<file path="config.mk">
export PLATFORM = ihp-sg13g2
export DESIGN_NAME = mem_arbiter
export DESIGN_NICKNAME = d
export VERILOG_FILES = /design/src/rtl/mem_arbiter.sv
export SDC_FILE = /design/constraint.sdc
export NUM_CORES = 1
export LEC_CHECK = 0
export BUFFER_PORTS_ARGS = -buffer_cell sg13g2_buf_1
export CAP_MARGIN = 20
export CORE_AREA = 24 24 148 151
export DETAILED_ROUTE_END_ITERATION = 8
export DIE_AREA = 0 0 172 175
export PLACE_DENSITY = 0.84
export SETUP_SLACK_MARGIN = 0.3
export SLEW_MARGIN = 20
export SYNTH_ARGS = -nofsm -noshare
export SYNTH_HDL_FRONTEND = slang
export SYNTH_SLANG_ARGS = --single-unit
</file>
<file path="constraint.sdc">
create_clock -name clk -period 2 [get_ports clk]
set_input_delay 0.1 -clock clk [delete_from_list [all_inputs] [get_ports clk]]
set_output_delay 0.1 -clock clk [all_outputs]
set_load 0.01 [all_outputs]
</file>
<file path="src/rtl/mem_arbiter.sv">
// ---------------------------------------------------------------------------
// mem_arbiter
//
// Two-port round-robin arbiter and sequencer in front of the single-port
// 8x26 data memory. Port 0 (CPU core) and port 1 (loader/debug host) each
// issue one read or write at a time over a req/ack handshake. Accesses are
// serialised, the memory's in/addr/we are driven from latched command
// registers, and read data is returned on the winning port.
//
// Ports
//   clk          clock, all state updates on posedge
//   rst          asynchronous, active-high reset
//   p0_req       port 0 request; command fields held stable until p0_ack
//   p0_we        port 0 write (1) / read (0)
//   p0_addr      port 0 word address (AW bits)
//   p0_wdata     port 0 write data
//   p0_ack       port 0 one-cycle completion pulse
//   p0_rdata     port 0 read data, valid with p0_ack, held until next read ack
//   p1_*         same set for port 1
//   mem_in       memory data input
//   mem_addr     memory address, AW-bit address zero-extended to DW bits
//   mem_we       memory write enable, only ever high during ACCESS
//   mem_out      memory combinational read data for mem_addr
//   busy         high whenever the sequencer is not IDLE
//
// States
//   state    | meaning
//   ---------+-------------------------------------------------------------
//   S_IDLE   | waiting for a request; arbitrates and latches the winner
//   S_ACCESS | memory driven with latched command; write/read at cycle end
//   S_RESP   | winner's ack pulsed; back to IDLE
// ---------------------------------------------------------------------------
module mem_arbiter #(
    parameter int DW = 26,
    parameter int AW = 3
) (
    input  logic          clk,
    input  logic          rst,

    input  logic          p0_req,
    input  logic          p0_we,
    input  logic [AW-1:0] p0_addr,
    input  logic [DW-1:0] p0_wdata,
    output logic          p0_ack,
    output logic [DW-1:0] p0_rdata,

    input  logic          p1_req,
    input  logic          p1_we,
    input  logic [AW-1:0] p1_addr,
    input  logic [DW-1:0] p1_wdata,
    output logic          p1_ack,
    output logic [DW-1:0] p1_rdata,

    output logic [DW-1:0] mem_in,
    output logic [DW-1:0] mem_addr,
    output logic          mem_we,
    input  logic [DW-1:0] mem_out,

    output logic          busy
);

    typedef enum logic [1:0] {
        S_IDLE   = 2'd0,
        S_ACCESS = 2'd1,
        S_RESP   = 2'd2
    } state_t;

    state_t state;
    state_t state_nxt;

    // rr_last holds the id of the most recent winner; on contention the
    // other port is granted. Reset value 1 lets port 0 win first contention.
    logic          rr_last;

    logic          cmd_port;
    logic          cmd_we;
    logic [AW-1:0] cmd_addr;
    logic [DW-1:0] cmd_wdata;

    logic          grant_valid;
    logic          grant_port;
    logic          grant_we;
    logic [AW-1:0] grant_addr;
    logic [DW-1:0] grant_wdata;

    // -----------------------------------------------------------------------
    // Arbitration: a lone requester always wins; under contention the port
    // that did not win last time is chosen.
    // -----------------------------------------------------------------------
    always_comb begin
        grant_valid = p0_req | p1_req;
        grant_port  = 1'b0;
        if (p0_req && p1_req) begin
            grant_port = ~rr_last;
        end else if (p1_req) begin
            grant_port = 1'b1;
        end

        if (grant_port) begin
            grant_we    = p1_we;
            grant_addr  = p1_addr;
            grant_wdata = p1_wdata;
        end else begin
            grant_we    = p0_we;
            grant_addr  = p0_addr;
            grant_wdata = p0_wdata;
        end
    end

    // -----------------------------------------------------------------------
    // State register
    // -----------------------------------------------------------------------
    always_ff @(posedge clk or posedge rst) begin
        if (rst) begin
            state <= S_IDLE;
        end else begin
            state <= state_nxt;
        end
    end

    // -----------------------------------------------------------------------
    // Next state and state-decoded outputs. mem_we and the acks decode the
    // state directly so an asynchronous reset removes them immediately,
    // which is what aborts a write caught mid-ACCESS.
    // -----------------------------------------------------------------------
    always_comb begin
        state_nxt = state;
        mem_we    = 1'b0;
        p0_ack    = 1'b0;
        p1_ack    = 1'b0;
        busy      = 1'b1;

        case (state)
            S_IDLE: begin
                busy = 1'b0;
                if (grant_valid) begin
                    state_nxt = S_ACCESS;
                end
            end
            S_ACCESS: begin
                mem_we    = cmd_we;
                state_nxt = S_RESP;
            end
            S_RESP: begin
                p0_ack    = ~cmd_port;
                p1_ack    = cmd_port;
                state_nxt = S_IDLE;
            end
            default: begin
                busy      = 1'b0;
                state_nxt = S_IDLE;
            end
        endcase
    end

    // Address and data come straight from the command registers so they
    // stay at the last latched values outside ACCESS instead of following
    // whatever the requesters are driving.
    assign mem_addr = {{(DW-AW){1'b0}}, cmd_addr};
    assign mem_in   = cmd_wdata;

    // -----------------------------------------------------------------------
    // Command latch and round-robin pointer
    // -----------------------------------------------------------------------
    always_ff @(posedge clk or posedge rst) begin
        if (rst) begin
            rr_last   <= 1'b1;
            cmd_port  <= 1'b0;
            cmd_we    <= 1'b0;
            cmd_addr  <= '0;
            cmd_wdata <= '0;
        end else if (state == S_IDLE && grant_valid) begin
            rr_last   <= grant_port;
            cmd_port  <= grant_port;
            cmd_we    <= grant_we;
            cmd_addr  <= grant_addr;
            cmd_wdata <= grant_wdata;
        end
    end

    // -----------------------------------------------------------------------
    // Read data return: captured at the edge closing ACCESS into the
    // winner's register only; writes leave both registers untouched.
    // -----------------------------------------------------------------------
    always_ff @(posedge clk or posedge rst) begin
        if (rst) begin
            p0_rdata <= '0;
            p1_rdata <= '0;
        end else if (state == S_ACCESS && !cmd_we) begin
            if (cmd_port) begin
                p1_rdata <= mem_out;
            end else begin
                p0_rdata <= mem_out;
            end
        end
    end

endmodule
</file>
# Yosys cells after proc, flatten, opt, wreduce, memory -nomap -nowiden
# Index checks and enable logic that the tools add are counted.
# word_totals
input_bits,90
elab_cells,33
output_inout_bits,108
regBits,86
# op_classes
bitwise,3
n_mux,11
n_eq_ne,3
n_reduce_logical,8
# ops
op,n
two-way mux 26 bit,1
two-way mux 1 bit,7
one-hot mux 2 bit (2 select lines),1
AND reduction 2 bit,2
logical AND 1 bit,3
two-way mux 3 bit,1
equality test 2 x 1 -> 1 bit (second input constant),1
equality test 2 bit (second input constant),1
logical NOT 2 bit,1
two-way mux 2 bit,1
inequality test 2 bit (second input constant),1
NOT 1 bit,2
OR reduction 2 bit,1
logical NOT 1 bit,1
bitwise OR 1 bit,1

# Depth between registers and ports, before layout
# Gate-level depths: netlist of run 1.
# logic_depth
ltp_word,3
mapped_depth,5
ltp_nobuf,3

# Worst setup path after synthesis of run 1
# Ideal clock, no wire load.
# synth_path
kind,reg-to-reg
from,register state[1]
to,register p0_rdata[0]
synth_period_minus_slack_ns,0.860
arrival_time_ns,0.738
path_stages_with_launch,6
setup_ns,0.122
path_buffers,2
setup_slack_ns,1.140
t_required_ns,1.878
cell_sequence,dfrbpq_1 > nand2b_2 > nor3_2 > buf_8 > buf_16 > mux2_1
# synth_via
elab_chain_cells,3
# synth_rtl
element,line_no,rtl
from (decl),68,state_t state;
from (signal assigned),117,state <= state_nxt;
equality test 2 x 1 -> 1 bit,189,end else if (state == S_ACCESS && !cmd_we) begin
logical AND 1 bit,189,
AND reduction 2 bit (no source line),n/a,
to (signal assigned),193,p0_rdata <= mem_out;
to (decl),45,"output logic [DW-1:0] p0_rdata,"
# Every way passes these cells.
# A chain may end at the register's enable or synchronous reset.

# Worst setup path after layout of run 1
# layout_path
from,register state[0]
to,"register cmd_wdata[24], in the netlist mem_in[24]"
# layout_via
elab_chain_cells,2
# layout_rtl
element,line_no,rtl
logical NOT 2 bit,172,end else if (state == S_IDLE && grant_valid) begin
logical AND 1 bit,172,
to (signal assigned),177,cmd_wdata <= grant_wdata;
to (decl),78,logic [DW-1:0] cmd_wdata;
# Every way passes these cells.

==> reports/results.ini, run 1 <==
[cells_and_area]
nets=725
area_growth_syn_to_layout_pct=41.7
drive_above_1_share_pct=5.75
stdcell_area_um2=10200
diodes=0

[global_route]
overflow=0
antenna_found_initial=0
grt_usage_pct=9.15
grt_pass1_vias=4035
grt_pass1_wl_um=30700
grt_max_degree=17

[routing]
ant_nets=0
first_pass_iters=4
viasPerCell=5.86
vias=3771
drt-metal2-wl_um=10000
route.metal4.wl_um=973
dr_wl_metal3_um=9650
drc=0
routed_wl_um=20700
drt_iter0_drc=260
routedWlPerCell_um=32.1

[worst_setup_path]
critical_path.cell_chain=or2_2 -> buf_1 -> buf_1 -> o21ai_1 -> nand3_1 -> dlygate4sd3_1
cp_max_fo=8
crit_top_cell=buf_1
required_ps=2210
end_kind=flip-flop
critPathTopFamily=buffers and inverters
path_class=flip-flop to flip-flop
slowest_delay_ps=400
critical_path_buf_inv_count=3
arrival_ps=1700
cp-start-kind=flip-flop
slowest_stage=dlygate4sd3_1

[floorplanning]
die_y_um=175
tapCellCount=0
core_area_um2=15000
io_pins=198
dieArea_um2=30100
die_x_um=172
num_rows=32
initial_core_util_pct=48.2

[placed_design]
placed_area_um2=8400
place_congestion=0.608
io_buffers=174
dp_hpwl_um=15100

[cts]
cts_buffers=17
clkSinkCount=86
cts_tree=done
clockBufferDepth=2
cts-root-buf=buf_4
clk_latency_ps=330
htreeDepth=4
clk_pin_slew_ps=40

[sta]
clock_skew_ps=4.40
relSlewSlack_pct=89.1
setup_tns_ps=0
slew_violations=0
setup_violations=0
finalHoldViolations=0
period_share_pct=74.6
drv_fanout=1
fin_crit_ps=1490
tightest_slew_ps=274
grt_setup_unrepaired=false
timing.fmax_ghz=0.670

[synth]
synthSimpleGateAreaFrac_pct=15.0
synth_area_um2=7230
synth_comb_area_leader=simple AND/OR/NAND/NOR gates
yosysWarnings=1
synth_compound_area_share_pct=4.02
ys_types=22
postSynthCellCount=338
synthMuxAreaShare_pct=13.4
synth_area_per_cell_um2=21.4
synth_xor_area_share_pct=0
yosysSeqAreaShare_pct=58.3
ys_ff_latch=86

[status]
violations=max-fanout violations
status=complete, but fails checks

[worst_hold_path]
hold_class=input pin to flip-flop

[job]
max_cap_viol_count=0

[pwr]
power.leakage_nw=386
ir_worst_vdd_mv=11.2
p_per_area_nw_per_um2=725

## power breakdown
group / switching, W / internal, W
sequential: 0.000330 / 0.00350
clock: 0.000445 / 0.000617
combinational: 0.00117 / 0.00136
total: 0.00194 / 0.00548
## registers in the layout (all words and copies together) (netlist names)
name,cells
p1_rdata,26
p0_rdata,26
state,2
rr_last,1
cmd_we,1
cmd_port,1
cmd_addr,3
mem_in,26
## through the flow
step	utilization (%)	setup slack, ps	total power [W]	hold WS [ps]	instances
CTS	68.3	456	0.00739	14.4	643
global route	68.4	391	0.00781	1.84	643
finish	68.4	508	0.00743	25.8	643
detailed placement	56.1	707	0.00585	290	531
floorplan	-	942	0.00514	223	360
global placement	56.1	805	0.00577	289	531
## routing by layer
| layer | GRT usage (%) | vias up | part of all wire [%] |
|---|---|---|---|
| Metal1 | - | 1866 | - |
| Metal2 | 21.5 | 1778 | 49 |
| Metal3 | 14.9 | 125 | 47 |
| Metal4 | 0.848 | 2 | 4.7 |
| Metal5 | 0 | - | 0 |
## logic make-up after synthesis
family | after synthesis
simple gates | 106
flops | 86
compound gates | 32
buf+inv | 61
other cells | 1
mux | 52
## worst reg2reg max path, stage delays in order, from the launching register on
cell,delay (ps)
dfrbpq_1,210
or2_2,170
buf_1,150
buf_1,200
o21ai_1,130
nand3_1,110
dlygate4sd3_1,410
## synth_stat cells
cell	instances	area, µm²
nand3_1	32	290
inv_1	4	21.8
dfrbpq_1	86	4210
nor2_2	1	10.9
and2_1	1	9.07
tielo	1	7.26
buf_2	12	109
nand4_1	60	653
buf_8	2	47.2
buf_16	4	181
nand2_2	1	10.9
buf_1	36	261
mux2_2	12	240
nand2b_2	1	14.5
nor3_2	2	32.7
o21ai_1	32	290
buf_4	3	43.5
nand2b_1	2	18.1
nor2_1	4	29.0
nand2_1	1	7.26
or2_2	1	10.9
mux2_1	40	726
## path summary, 6_finish.rpt
| check | start | to | slack [ps] | cells after the start |
|---|---|---|---|---|
| max | state[0]$_DFFE_PP0P_ | mem_in[24]$_DFFE_PP0P_ | 510 | 6 |
| min | mem_out[25] | p1_rdata[25]$_DFFE_PP0P_ | 30 | 2 |
| max reg2reg | state[0]$_DFFE_PP0P_ | mem_in[24]$_DFFE_PP0P_ | 510 | 6 |
| min reg2reg | p1_rdata[15]$_DFFE_PP0P_ | p1_rdata[15]$_DFFE_PP0P_ | 320 | 1 |
| max in group asynchronous | rst | mem_in[19]$_DFFE_PP0P_ | 1450 | 4 |
| min in group asynchronous | rst | p0_rdata[22]$_DFFE_PP0P_ | 50 | 2 |
## final cells by class
| class | count | area, µm² |
|---|---|---|
| tie cells | 23 | 167 |
| inverters | 4 | 23.6 |
| flip-flops and latches | 86 | 4210 |
| clock inverters | 10 | 54.4 |
| multi-input cells | 190 | 2350 |
| repair buffers | 313 | 3040 |
| fillers | 652 | 4740 |
| clock buffers | 17 | 392 |
## layout by cell type (no fill, tap or decap)
cell	instances
nand2_1	1
buf_1	228
and2_1	1
buf_8	16
buf_4	1
inv_2	1
mux2_2	12
nor3_2	2
inv_1	13
mux2_1	40
o21ai_1	32
dfrbpq_1	86
nand2_2	1
nand4_1	60
nor2_1	3
nor2_2	2
dlygate4sd3_1	85
nand2b_1	2
nand3_1	32
or2_2	1
nand2b_2	1
tielo	23
## repair_timing
item,CTS,global route
setup buffers,0,0
hold endpoints to repair,75,0
endpoints found under the setup margin,0,3
gates resized for setup,0,1
hold buffers,85,0
No activity file was read; power rests on OpenSTA's default activity.
==> run 2, diff against run 1 <==
==> constraint.sdc (replaced) <==
create_clock -name clk -period 1.45 [get_ports clk]
set_input_delay 0.0725 -clock clk [delete_from_list [all_inputs] [get_ports clk]]
set_output_delay 0.0725 -clock clk [all_outputs]
set_load 0.01 [all_outputs]
==> run 2 against run 1 <==
  * The run still ends with max-fanout violations unresolved
  * Sequential power rose by 37%
  * Routed wire length grew 4.5%
  * Fmax increased by 37%
  * Combinational power grew 19%
  * Clock skew decreased by 1.1 ps
  * First-iteration DRC count increased by 23%
  * Sequential share of layout area shrank 0.38 points
  * Power increased by 31%
  * Critical path depth decreased by 2
  * Sequential cell count unchanged
  * Core utilization is 0.64 points higher
  * Design area is 0.94% higher
  * Critical path type unchanged
  * Critical endpoint is now p1_rdata[22]$_DFFE_PP0P_
  * Largest cell class unchanged
==> reports/results.ini, run 2 (synthesized netlist as in run 1, its figures left out) <==
[status]
status=complete, but fails checks
violations=max-fanout violations

[worst_setup_path]
end_kind=flip-flop
arrival_ps=1300  ; -400 ps
worstSetupStartpoint=state[1]$_DFFE_PP0P_
reg2regPathDepth=4  ; -2
cp_max_fo=6  ; -2
path_class=flip-flop to flip-flop
r2r-end=p1_rdata[22]$_DFFE_PP0P_
ff2ff_setup_slack_ps=360  ; -150 ps
required_ps=1660  ; -550 ps
reg2reg_from=state[1]$_DFFE_PP0P_
cp-start-kind=flip-flop

[global_route]
grt_pass1_vias=4115  ; +2.0%
grt_usage_pct=9.51  ; +0.36 points
overflow=0  ; unchanged
antenna_found_initial=0  ; unchanged
grt_pass1_wl_um=31300  ; +2.0%
grt_max_degree=17  ; unchanged

[cells_and_area]
drive_above_1_share_pct=6.75  ; +0.99 points
final_common_cell=buf_1
seq_area_um2=4210  ; unchanged
nets=734  ; +1.2%
diodes=0  ; unchanged
area_growth_syn_to_layout_pct=43.0
multi_input_area_um2=2350  ; unchanged
fin_cells=652  ; +1.4%
fillers=625  ; -4.1%
most-common-layout-cells=228 x buf_1, 87 x dlygate4sd3_1, 86 x dfrbpq_1

[sta]
setup_tns_ps=0  ; unchanged
tightest_slew_ps=241  ; -32.8 ps
clock_skew_ps=3.29  ; -1.11 ps
grt_setup_unrepaired=true
relSlewSlack_pct=90.4  ; +1.3 points
slew_violations=0  ; unchanged
period_share_pct=75.3  ; +0.74 points
fin_crit_ps=1090  ; -400 ps
timing.fmax_ghz=0.915  ; +37%
setup_violations=0  ; unchanged
finalHoldViolations=0  ; unchanged
drv_fanout=1  ; unchanged

[floorplanning]
core_area_um2=15000  ; unchanged
num_rows=32  ; unchanged
initial_core_util_pct=48.2  ; unchanged
tapCellCount=0  ; unchanged
die_x_um=172  ; unchanged
dieArea_um2=30100  ; unchanged
io_pins=198  ; unchanged
die_y_um=175  ; unchanged

[routing]
drc=0  ; unchanged
routed_wl_um=21600  ; +4.5%
routedWlPerCell_um=33.1  ; +3.1%
vias=3871  ; +2.7%
ant_nets=0  ; unchanged
viasPerCell=5.94  ; +1.2%
drt_iter0_drc=321  ; +23%
first_pass_iters=4  ; unchanged

[pwr]
power.leakage_nw=383  ; -0.69%
ir_worst_vdd_mv=10.8  ; -2.9%
p_per_area_nw_per_um2=942  ; +30%

[worst_hold_path]
hold_depth=3  ; +1
holdPathEnd=mem_in[12]$_DFFE_PP0P_
hold_class=input pin to flip-flop
worstHoldStart=p1_req

[cts]
clkSinkCount=86  ; unchanged
cts_buffers=17  ; unchanged
cts-root-buf=buf_4
clk_latency_ps=330  ; about the same
clk_pin_slew_ps=40  ; about the same
htreeDepth=4  ; unchanged
clockBufferDepth=2  ; unchanged
cts_tree=done

[placed_design]
post-place-cells=536  ; +0.94%
place_congestion=0.604  ; -0.51%
io_buffers=174  ; unchanged
dp_hpwl_um=15200  ; +0.66%

[job]
max_cap_viol_count=0  ; unchanged

[run 2: cell types whose count changed in the layout (fill, tap and decap cells not counted)]
cell	delta
buf_2	+7
dlygate4sd3_1	+2
[run 2: final cells by class]
cell class / count / share of cell area (%)
sequential: 86 / 40.8
timing repair buffer: 322 / 30.4
multi-input combinational: 190 / 22.7
clock buffer: 17 / 3.79
tie: 23 / 1.62
clock inverter: 10 / 0.527
inverter: 4 / 0.228
[run 2: repair_timing]
item	in CTS	in global routing
pin swaps	0	1
hold buffers	87	0
setup buffers	0	2
gates resized for setup	1	3
hold endpoints to repair	84	0
setup endpoints to repair	2	53
[run 2: worst max-delay path by stage]
stage / endpoint / slack [ps] / depth (start not counted)
6_report: p1_rdata[22]$_DFFE_PP0P_ / 360 / 4
5_1_grt: p0_rdata[21]$_DFFE_PP0P_ / 290 / 4
4_1_cts: p0_rdata[23]$_DFFE_PP0P_ / 310 / 4
3_5_place_dp: p0_rdata[21]$_DFFE_PP0P_ / 290 / 4
3_3_place_gp: p0_rdata[21]$_DFFE_PP0P_ / 330 / 4
2_1_floorplan: cmd_addr[0]$_DFFE_PP0P_ / 420 / 1
[run 2: critical path, cell delays in order, from the launching register on]
cell      delay, ps
dfrbpq_1        200
nand2b_2        150
nor3_2          200
buf_1           210
mux2_1          210
[run 2: report_power, final]
group | total, W | switching (W) | internal [W]
Sequential | 0.00524 | 0.000411 | 0.00483
Clock | 0.00148 | 0.000625 | 0.000852
Combinational | 0.00301 | 0.00159 | 0.00142
Total | 0.00973 | 0.00263 | 0.00711
[run 2: per-stage QoR]
stage	power (W)	setup WS [ps]	utilization (%)	cell area [µm²]	hold WS, ps
global route	0.0102	292	69.0	10300	37.5
floorplan	0.00709	420	-	7390	195
detailed placement	0.00808	290	56.4	8440	264
finish	0.00973	357	69.0	10300	50.3
CTS	0.00972	305	68.8	10300	39.4
global placement	0.00797	334	56.4	8440	262
[run 2: metal layers]
metal	up-vias	global-route usage, %	wire length (µm)
Metal2	1811	22.3	10400
Metal4	2	1.13	1300
Metal1	1887	-	-
Metal5	-	0	18
Metal3	171	15.4	9870
